<file path="src/rtl/n_pipe_reg_pkg.sv">
// Shared constants and helpers for the n_pipe_reg pipeline register.
// The occupancy width helper is used only when N_PIPE_REG_OCC_EN is defined.
package n_pipe_reg_pkg;

   // Default geometry of the pipeline.
   localparam int unsigned DefNBits   = 8;
   localparam int unsigned DefNStages = 4;

   // Width needed to count 0..n occupied stages.
   function automatic int unsigned occ_width(input int unsigned n);
      return $clog2(n + 1);
   endfunction

endpackage

</file>
<file path="src/rtl/n_pipe_stage.sv">
// One pipeline stage: an N_BITS data register plus its valid bit.
// Synchronous active-low reset loads {0, RESET_VAL}.
// en_i advances the stage and clr_i clears the valid bit.
// clr_i wins over a valid bit captured on the same edge.
// Data still follows en_i while clr_i is high.
module n_pipe_stage #(
   parameter int unsigned       N_BITS    = 8,
   parameter logic [N_BITS-1:0] RESET_VAL = '0
) (
   input  logic              clk_i,
   input  logic              reset_ni,
   input  logic              en_i,
   input  logic              clr_i,
   input  logic              valid_i,
   input  logic [N_BITS-1:0] d_i,
   output logic              valid_o,
   output logic [N_BITS-1:0] q_o
);

   logic              r_valid;
   logic [N_BITS-1:0] r_data;

   // Data register: loads on advance, otherwise holds. It ignores the valid bit.
   always_ff @(posedge clk_i) begin
      if (!reset_ni) begin
         r_data <= RESET_VAL;
      end else if (en_i) begin
         r_data <= d_i;
      end
   end

   // Valid bit: a clear overrides both the capture and the hold.
   always_ff @(posedge clk_i) begin
      if (!reset_ni) begin
         r_valid <= 1'b0;
      end else if (clr_i) begin
         r_valid <= 1'b0;
      end else if (en_i) begin
         r_valid <= valid_i;
      end
   end

   assign valid_o = r_valid;
   assign q_o     = r_data;

endmodule

</file>
<file path="src/rtl/n_pipe_reg.sv">
// n_pipe_reg: N_STAGES cascaded N_BITS-wide registers with per-stage valid bits.
// It supports a global stall (en_i), a synchronous flush of the valid bits and a
// programmable reset value.
// Outputs come straight from the last stage's registers.
// Optional feature macro: N_PIPE_REG_OCC_EN.
// When it is defined, the block adds a registered occupancy count, occ_o.
module n_pipe_reg
   import n_pipe_reg_pkg::*;
#(
   parameter int unsigned       N_BITS    = DefNBits,
   parameter int unsigned       N_STAGES  = DefNStages,
   parameter logic [N_BITS-1:0] RESET_VAL = '0
) (
   input  logic              clk_i,
   input  logic              reset_ni,
   input  logic              en_i,
   input  logic              flush_i,
   input  logic              valid_i,
   input  logic [N_BITS-1:0] d_i,
   output logic              valid_o,
   output logic [N_BITS-1:0] q_o
`ifdef N_PIPE_REG_OCC_EN
   ,
   output logic [occ_width(N_STAGES)-1:0] occ_o
`endif
);

   // A zero-depth or zero-width pipeline is meaningless, so reject it at elaboration.
   if (N_STAGES < 1) begin : g_bad_stages
      $error("n_pipe_reg: N_STAGES must be >= 1");
   end
   if (N_BITS < 1) begin : g_bad_bits
      $error("n_pipe_reg: N_BITS must be >= 1");
   end

   logic [N_STAGES-1:0]             w_valid;
   logic [N_STAGES-1:0][N_BITS-1:0] w_data;

   for (genvar k = 0; k < N_STAGES; k++) begin : g_stage
      logic              w_vin;
      logic [N_BITS-1:0] w_din;

      if (k == 0) begin : g_head
         assign w_vin = valid_i;
         assign w_din = d_i;
      end else begin : g_body
         assign w_vin = w_valid[k-1];
         assign w_din = w_data[k-1];
      end

      n_pipe_stage #(
         .N_BITS    (N_BITS),
         .RESET_VAL (RESET_VAL)
      ) u_stage (
         .clk_i    (clk_i),
         .reset_ni (reset_ni),
         .en_i     (en_i),
         .clr_i    (flush_i),
         .valid_i  (w_vin),
         .d_i      (w_din),
         .valid_o  (w_valid[k]),
         .q_o      (w_data[k])
      );
   end

   assign valid_o = w_valid[N_STAGES-1];
   assign q_o     = w_data[N_STAGES-1];

`ifdef N_PIPE_REG_OCC_EN
   localparam int unsigned OccW = occ_width(N_STAGES);

   logic [OccW-1:0] r_occ;
   logic [OccW-1:0] w_occ_d;

   // The count is tracked incrementally, which keeps it equal to the number of set valid bits.
   // On an advance it gains the entering valid bit and loses the one shifted out.
   // The true result always fits in OccW bits, so wrap-around in the intermediate sum is harmless.
   always_comb begin
      w_occ_d = r_occ;
      if (flush_i) begin
         w_occ_d = '0;
      end else if (en_i) begin
         w_occ_d = r_occ + OccW'(valid_i) - OccW'(w_valid[N_STAGES-1]);
      end
   end

   // Occupancy register; it updates on the same edge as the valid bits it counts.
   always_ff @(posedge clk_i) begin
      if (!reset_ni) begin
         r_occ <= '0;
      end else begin
         r_occ <= w_occ_d;
      end
   end

   assign occ_o = r_occ;
`endif

endmodule

</file>
<file path="config.mk">
export PLATFORM = ihp-sg13g2
export DESIGN_NAME = n_pipe_reg
export DESIGN_NICKNAME = d
export VERILOG_FILES = /design/src/rtl/n_pipe_reg_pkg.sv /design/src/rtl/n_pipe_stage.sv /design/src/rtl/n_pipe_reg.sv
export SDC_FILE = /design/constraint.sdc
export NUM_CORES = 1
export LEC_CHECK = 0
export BUFFER_PORTS_ARGS = -buffer_cell sg13g2_buf_1
export CAP_MARGIN = 20
export CORE_MARGIN = 18
export CORE_UTILIZATION = 48
export CTS_CLUSTER_DIAMETER = 40
export DETAILED_ROUTE_END_ITERATION = 8
export PLACE_DENSITY = 0.77
export SLEW_MARGIN = 25
export SYNTH_ARGS = -nofsm -noshare
export SYNTH_HDL_FRONTEND = slang
export SYNTH_SLANG_ARGS = --single-unit
</file>
<file path="constraint.sdc">
create_clock -name clk_i -period 0.9 [get_ports clk_i]
set_input_delay 0.09 -clock clk_i [delete_from_list [all_inputs] [get_ports clk_i]]
set_output_delay 0.09 -clock clk_i [all_outputs]
set_load 0.05 [all_outputs]
</file>
==> qor.yml, run 1 <==
relSlewSlack_pct: 91.0
cts.sinks: 36
hold_class: "in -> reg"
crit_path_start_kind: "flip-flop"
grt_max_degree: 9
utilization_pct: 57.1
ys_ff_latch: 36
wirelength_metal2_mm: 2.29
rsz0062_at_grt: "false"
worstPathCellList: "buf_1"
syn-cell-area_mm2: 0.00301
finalHoldViolCount: 0
vias: 892
cts_resized: 0
crit_fanout: 2
critical_path.top_delay_family: "buffers and inverters"
start_util_pct: 50.6
dpl-instance-area_mm2: 0.00325
ys_types: 10
wl_metal4_um: 43
avgRoutedWirePerCell_um: 19.8
dp_slack_ps: 74.8
final_cell_mix: "dfrbpq_1 (36), tiehi (36), and2_1 (32), mux2_1 (32), buf_1 (26)"
yosysSeqAreaShare_pct: 58.6
drc: 0
die-area_mm2: 0.0133
clock-skew-final_ps: 2.34
core_area_mm2: 0.00595
boundaryPins: 22
cts_root_buffer: "buf_4"
io_buffers: 21
drive_gt1_share_pct: 7.25
drtIter0Drc: 30
critPathCaptureType: "output port"
cts_tree: "built"
die_w_um: 115
grt_remaining_overflow: 0
avgSynthCellArea_um2: 24.5
finalCriticalPeriod_ps: 703
worst_pin_slew_ps: 226
cts_buffers: 9
finalSetupViolCount: 0
cts_setup_buffers: 0
grt.total_usage_pct: 4.62
grt_pass1_vias: 1000
rows: 20
fin_crit_sh_pct: 78.1
clk_pin_slew_worst_paths_ps: 40
ys_warn_count: 1
place_hpwl_mm: 3.00
powerDensity_mw_per_mm2: 919
power_mw: 3.12
via_per_inst: 4.62
globalplace.congestion: 0.455
insertion_delay_ps: 220
status: "finished clean"
antenna_found_initial: 0
route.metal3.wl_mm: 1.49
fp.dieH_um: 115
ctsHoldBuffers: 0
dp.cells: 180
n_antenna_cell: 0
maxCapViolations: 0
final_nets: 204
vdd_drop_max_mv: 5.98
final.setup.tns_ps: 0
drv_fanout: 0
grt_pass1_wl_mm: 6.24
fmaxAchievable_mhz: 1420
p_leak_nw: 176
hold_slack_ps: 44.1
antenna_left: 0
stdcell_count: 193
syn_to_final_growth_pct: 12.9
finalWirelength_mm: 3.82
max_stage_delay_ps: 210
drtPass1Iterations: 2
arrival_ps: 610
netlist_instances: 123
crit_slowest_cell: "buf_1"
drv_slew: 0
htree_levels: 3
cts_buffer_depth: 2
path_class: "reg -> out"
finalInstanceArea_mm2: 0.00340
critPathBufInv: 1
cp_data_required_time_ps: 810
setup_ws_ps: 197
taps: 0
[cell usage after synthesis (all sizes together)]
cell     n  share of area, %
a21oi    4               1.2
and2    32               9.6
buf      9               8.6
dfrbpq  36                59
mux2    32                19
nand2    4              0.96
nand2b   5               1.5
tiehi    1              0.24
[worst register-to-register path: stages, from the launching register on]
cell      delay [ps]
dfrbpq_1         190
mux2_1           100
and2_1           100
[flip-flops by register name, summed over array words and instances (netlist names)]
register / cells
g_stage.u_stage.valid_o: 4
g_stage.u_stage.q_o: 32
[power by group]
part | internal, mW | switching [mW]
Clock | 0.379 | 0.360
Sequential | 2.21 | 0.0134
Combinational | 0.0872 | 0.0724
Total | 2.68 | 0.446
[logic make-up after synthesis]
| group | count (synthesis) | synth area share, % |
|---|---|---|
| other | 1 | 0.241 |
| flip-flops | 36 | 58.6 |
| AO/OA/AOI/OAI | 4 | 1.21 |
| multiplexers | 32 | 19.3 |
| buffers and inverters | 9 | 8.56 |
| AND/OR/NAND/NOR | 41 | 12.1 |
[cell type report]
cell class	count	area (um^2)
fillers	309	2550
flip-flops and latches	36	1760
multi-input cells	77	982
tie cells	36	261
repair buffers	31	240
clock buffers	9	131
clock inverters	4	21.8
[path summary, 6_finish.rpt]
path,cells past startpoint,endpoint,slack [ps],start
worst max-delay path,1,q_o[0],200,g_stage[3].u_stage.q_o[0]
worst min-delay path,3,g_stage[0].u_stage.valid_o,40,valid_i
worst max register to register,2,g_stage[3].u_stage.q_o[2],390,g_stage[2].u_stage.q_o[2]
worst min register to register,2,g_stage[3].u_stage.valid_o,300,g_stage[3].u_stage.valid_o
[routing by layer]
| layer | part of all wire [%] | vias to the layer above | global-route usage (%) |
|---|---|---|---|
| Metal5 | 0 | - | 0 |
| Metal4 | 1.1 | 0 | 0 |
| Metal3 | 39 | 4 | 6.30 |
| Metal2 | 60 | 352 | 13.0 |
| Metal1 | - | 536 | - |
(Power assumes the default switching activity.)
==> run 2: changes to the inputs <==
- clock period: 0.9 -> 0.8 ns (I/O delays scaled with it)
==> run 2 against run 1 <==
  * Via count grew 1.0%
  * Critical path depth did not move
  * Sequential power is 13% higher
  * Critical path type unchanged
  * Largest power group unchanged
  * Die area unchanged
  * Clock-buffer cell count unchanged
  * Final cell count did not move
==> qor.yml, run 2 (synthesis gave the netlist of run 1 again) <==
boundaryPins: 22  # unchanged
critPathBufInv: 1  # unchanged
antenna_found_initial: 0  # unchanged
globalplace.congestion: 0.455  # unchanged
grt_max_degree: 9  # unchanged
fp.dieH_um: 115  # unchanged
n_antenna_cell: 0  # unchanged
cts_setup_buffers: 0  # unchanged
clk_pin_slew_worst_paths_ps: 40  # about the same
vias: 901  # was 892
p_leak_nw: 172  # was 176 nW
io_buffers: 21  # unchanged
insertion_delay_ps: 220  # about the same
fin_crit_sh_pct: 88.4
cts_resized: 0  # unchanged
final_nets: 204  # unchanged
grt_remaining_overflow: 0  # unchanged
powerDensity_mw_per_mm2: 1010  # was 919 mW/mm^2
drtPass1Iterations: 4  # was 2
taps: 0  # unchanged
drc: 0  # unchanged
crit_path_start_kind: "flip-flop"  # unchanged
final.setup.tns_ps: 0  # unchanged
antenna_left: 0  # unchanged
grt_pass1_vias: 1040  # was 1000
rsz0062_at_grt: "false"  # unchanged
relSlewSlack_pct: 91.3  # was 91.0%
drtIter0Drc: 15  # was 30
die_w_um: 115  # unchanged
stdcell_count: 193  # unchanged
nFillCells: 308  # was 309
cts_buffers: 9  # unchanged
dp.cells: 180  # unchanged
cts_buffer_depth: 2  # unchanged
critical_path.top_delay_family: "buffers and inverters"  # unchanged
finalWirelength_mm: 3.85  # was 3.82 mm
ctsHoldBuffers: 0  # unchanged
worstPathCellList: "buf_1"  # unchanged
drive_gt1_share_pct: 9.33  # was 7.25%
avgRoutedWirePerCell_um: 19.9  # was 19.8 um
critPathCaptureType: "output port"  # unchanged
cts_tree: "built"  # unchanged
finalCriticalPeriod_ps: 707
hold_class: "in -> reg"  # unchanged
cts.sinks: 36  # unchanged
cp_data_required_time_ps: 720  # was 810 ps
max_stage_delay_ps: 210  # about the same
finalSetupViolCount: 0  # unchanged
crit_slowest_cell: "buf_1"  # unchanged
utilization_pct: 58.9  # was 57.1%
arrival_ps: 630  # was 610 ps
die-area_mm2: 0.0133  # unchanged
final_cell_mix: "dfrbpq_1 (36), tiehi (36), and2_1 (32), mux2_1 (32), buf_1 (22)"  # was dfrbpq_1 (36), tiehi (36), and2_1 (32), mux2_1 (32), buf_1 (26)
finalHoldViolCount: 0  # unchanged
hp-start: "valid_i"  # unchanged
r2r-end: "g_stage[0].u_stage.q_o[3]"  # was g_stage[3].u_stage.q_o[2]
fmaxAchievable_mhz: 1410
via_per_inst: 4.67  # was 4.62
grt.total_usage_pct: 4.60  # was 4.62%
core_area_mm2: 0.00595  # unchanged
cts_root_buffer: "buf_4"  # unchanged
syn_to_final_growth_pct: 16.5  # was 12.9%
grt_pass1_wl_mm: 6.32  # was 6.24 mm
drv_slew: 0  # unchanged
vdd_drop_max_mv: 3.96  # was 5.98 mV
htree_levels: 3  # unchanged
start_util_pct: 50.6  # unchanged
crit_fanout: 2  # unchanged
path_class: "reg -> out"  # unchanged
clock-skew-final_ps: 2.52  # was 2.34 ps
worstHoldPathCells: 3  # unchanged
largest_reg_flops: 32  # unchanged
worst_pin_slew_ps: 219  # was 226 ps
rows: 20  # unchanged
drv_fanout: 0  # unchanged
maxCapViolations: 0  # unchanged
r2r_slack_ps: 290  # was 390 ps
status: "finished clean"  # unchanged
r2r_start: "g_stage[0].u_stage.q_o[3]"  # was g_stage[2].u_stage.q_o[2]
r2r_cells: 2  # unchanged
hold_path_end: "g_stage[0].u_stage.valid_o"  # unchanged
place_hpwl_mm: 3.02  # was 3.00 mm
run 2: tightest hold or removal path, cell delays in order:
cell and delay, ps:
buf_1 50, nand2_1 40, a21oi_1 50
run 2: power breakdown:
group | internal (mW) | total, mW | switching (mW)
Clock | 0.426 | 0.836 | 0.409
Sequential | 2.49 | 2.50 | 0.0153
Combinational | 0.125 | 0.210 | 0.0854
run 2: stage by stage:
| step | total power [mW] | area [um^2] | hold WS, ps | setup WS (ps) |
|---|---|---|---|---|
| detailed placement | 2.74 | 3350 | 273 | 69.0 |
| floorplan | 2.72 | 3260 | 187 | 159 |
| finish | 3.55 | 3510 | 38.6 | 93.1 |
| global route | 3.68 | 3510 | 29.1 | 26.6 |
| CTS | 3.58 | 3510 | 34.4 | 63.8 |
| global placement | 2.73 | 3350 | 256 | 82.2 |
run 2: how the worst max path moves through the flow:
stage / from / to / slack (ps) / cells past startpoint
2_1_floorplan: g_stage[3].u_stage.q_o[0] / g_stage[3].u_stage.q_o[0] / 160 / 2
3_3_place_gp: en_i / g_stage[3].u_stage.q_o[4] / 80 / 5
3_5_place_dp: en_i / g_stage[1].u_stage.q_o[7] / 70 / 5
4_1_cts: g_stage[3].u_stage.q_o[1] / q_o[1] / 60 / 1
5_1_grt: g_stage[3].u_stage.q_o[1] / q_o[1] / 30 / 1
6_report: g_stage[3].u_stage.q_o[1] / q_o[1] / 90 / 1
run 2: layout make-up:
class / count / area, um^2 / area share (%)
clock buffer: 9 / 131 / 3.72
clock inverter: 4 / 21.8 / 0.621
multi-input combinational: 77 / 982 / 28.0
sequential: 36 / 1760 / 50.3
tie: 36 / 261 / 7.45
timing repair buffer: 31 / 348 / 9.93
run 2: per-layer routing:
layer / GRT usage, % / share of wire (%) / wire length, um / vias to the layer above
Metal5: 0 / 0 / 0 / -
Metal4: 0 / 0.34 / 13 / 0
Metal3: 7.03 / 40 / 1520 / 2
Metal2: 12.0 / 60 / 2310 / 360
Metal1: - / - / - / 539
==> run 3: changes to the inputs <==
- CORE_UTILIZATION: 48 -> 55
- PLACE_DENSITY: 0.77 -> 0.86
==> run 3 against run 2 <==
  * Final area shrank 3.1%
  * Critical path depth is the same
  * Sequential share of layout area grew 1.6 points
  * Critical path type unchanged
  * Critical endpoint is now q_o[6]
==> qor.yml, run 3 (synthesis gave the netlist of run 1 again) <==
nFillCells: 258  # was 308
die-area_mm2: 0.0121  # was 0.0133 mm^2
fp.dieH_um: 110  # was 115 um
powerDensity_mw_per_mm2: 1030  # was 1010 mW/mm^2
grt_pass1_vias: 1034  # was 1040
cts.sinks: 36  # unchanged
dp.cells: 181  # was 180
grt_max_degree: 9  # unchanged
finalWirelength_mm: 3.81  # was 3.85 mm
rows: 19  # was 20
avgRoutedWirePerCell_um: 19.7  # was 19.9 um
drv_slew: 0  # unchanged
final_nets: 205  # was 204
cts_root_buffer: "buf_4"  # unchanged
drv_fanout: 0  # unchanged
finalSetupViolCount: 0  # unchanged
vias: 950  # was 901
finalCriticalPeriod_ps: 696  # was 707 ps
vdd_drop_max_mv: 5.56  # was 3.96 mV
place_hpwl_mm: 2.82  # was 3.02 mm
cts_buffer_depth: 2  # unchanged
critPathBufInv: 1  # unchanged
worstPathCellList: "buf_1"  # unchanged
grt.total_usage_pct: 4.88  # was 4.60%
drtIter0Drc: 58  # was 15
crit_slowest_cell: "buf_1"  # unchanged
crit_path_start_kind: "flip-flop"  # unchanged
io_buffers: 21  # unchanged
rsz0062_at_grt: "false"  # unchanged
core_area_mm2: 0.00527  # was 0.00595 mm^2
worst_pin_slew_ps: 234  # was 219 ps
insertion_delay_ps: 220  # about the same
largest_reg_flops: 32  # unchanged
clk_pin_slew_worst_paths_ps: 40  # about the same
boundaryPins: 22  # unchanged
p_leak_nw: 134  # was 172 nW
drc: 0  # unchanged
antenna_left: 0  # unchanged
setup_ws_ps: 104  # was 93.1 ps
dp_slack_ps: 49.9  # was 69.0 ps
critPathCaptureType: "output port"  # unchanged
final.setup.tns_ps: 0  # unchanged
globalplace.congestion: 0.454  # was 0.455
htree_levels: 3  # unchanged
cp_data_required_time_ps: 720  # about the same
status: "finished clean"  # unchanged
final_cell_mix: "dfrbpq_1 (36), tiehi (36), and2_1 (32), mux2_1 (32), buf_1 (27)"  # was dfrbpq_1 (36), tiehi (36), and2_1 (32), mux2_1 (32), buf_1 (22)
cts_resized: 0  # unchanged
drive_gt1_share_pct: 7.22  # was 9.33%
critical_path.top_delay_family: "buffers and inverters"  # unchanged
r2r_start: "g_stage[1].u_stage.q_o[7]"  # was g_stage[0].u_stage.q_o[3]
syn_to_final_growth_pct: 13.0  # was 16.5%
fin_crit_sh_pct: 87.0  # was 88.4%
maxCapViolations: 0  # unchanged
crit_start: "g_stage[3].u_stage.q_o[6]"  # was g_stage[3].u_stage.q_o[1]
max_stage_delay_ps: 220  # was 210 ps
n_antenna_cell: 0  # unchanged
ctsHoldBuffers: 0  # unchanged
die_w_um: 110  # was 115 um
start_util_pct: 57.1  # was 50.6%
cts_buffers: 9  # unchanged
stdcell_count: 194  # was 193
antenna_found_initial: 0  # unchanged
path_class: "reg -> out"  # unchanged
cts_setup_buffers: 0  # unchanged
grt_pass1_wl_mm: 6.29  # was 6.32 mm
grt_remaining_overflow: 0  # unchanged
arrival_ps: 620  # was 630 ps
clock-skew-final_ps: 3.14  # was 2.52 ps
finalHoldViolCount: 0  # unchanged
drtPass1Iterations: 4  # unchanged
cts_tree: "built"  # unchanged
fmaxAchievable_mhz: 1440  # was 1410 MHz
crit_fanout: 2  # unchanged
taps: 0  # unchanged
hold_class: "in -> reg"  # unchanged
via_per_inst: 4.90  # was 4.67
hp-start: "valid_i"  # unchanged
relSlewSlack_pct: 90.7  # was 91.3%
power_mw: 3.52  # was 3.55 mW
==> run 3: changes by cell type in the layout (fill, tap and decap cells not counted) <==
cell	change
buf_8	-7
buf_2	+4
buf_4	-1
buf_1	+5
==> run 3: power breakdown <==
| part | switching, mW | internal (mW) |
|---|---|---|
| Combinational | 0.0829 | 0.0977 |
| Sequential | 0.0151 | 2.49 |
| Clock | 0.408 | 0.427 |
| Total | 0.506 | 3.01 |
==> run 3: metrics by stage <==
| step | util [%] | area, um^2 | hold WS, ps |
|---|---|---|---|
| floorplan | - | 3260 | 187 |
| global placement | 61.6 | 3250 | 255 |
| detailed placement | 61.6 | 3250 | 260 |
| CTS | 64.5 | 3400 | 29.1 |
| global route | 64.5 | 3400 | 31.1 |
| finish | 64.5 | 3400 | 32.8 |
==> run 3: worst paths after layout <==
kind,endpoint,slack (ps),depth (start not counted)
setup reg to reg,g_stage[2].u_stage.q_o[7],290,2
hold reg to reg,g_stage[2].u_stage.valid_o,300,2
setup / recovery,q_o[6],100,1
hold / removal,g_stage[0].u_stage.valid_o,30,3
==> run 3: final cells by class <==
type                       instances  area [um^2]  share of cell area [%]
sequential                        36         1760                    51.9
tie                               36          261                    7.68
clock inverter                     4         21.8                   0.640
timing repair buffer              32          241                    7.10
clock buffer                       9          131                    3.84
multi-input combinational         77          982                    28.9
==> run 3: routing by layer <==
metal	share of wire [%]	vias to the layer above	track usage (%)	routed length [um]
Metal5	0	-	0	0
Metal4	1.2	0	0	45
Metal1	-	537	-	-
Metal2	61	403	14.0	2330
Metal3	38	10	6.57	1430
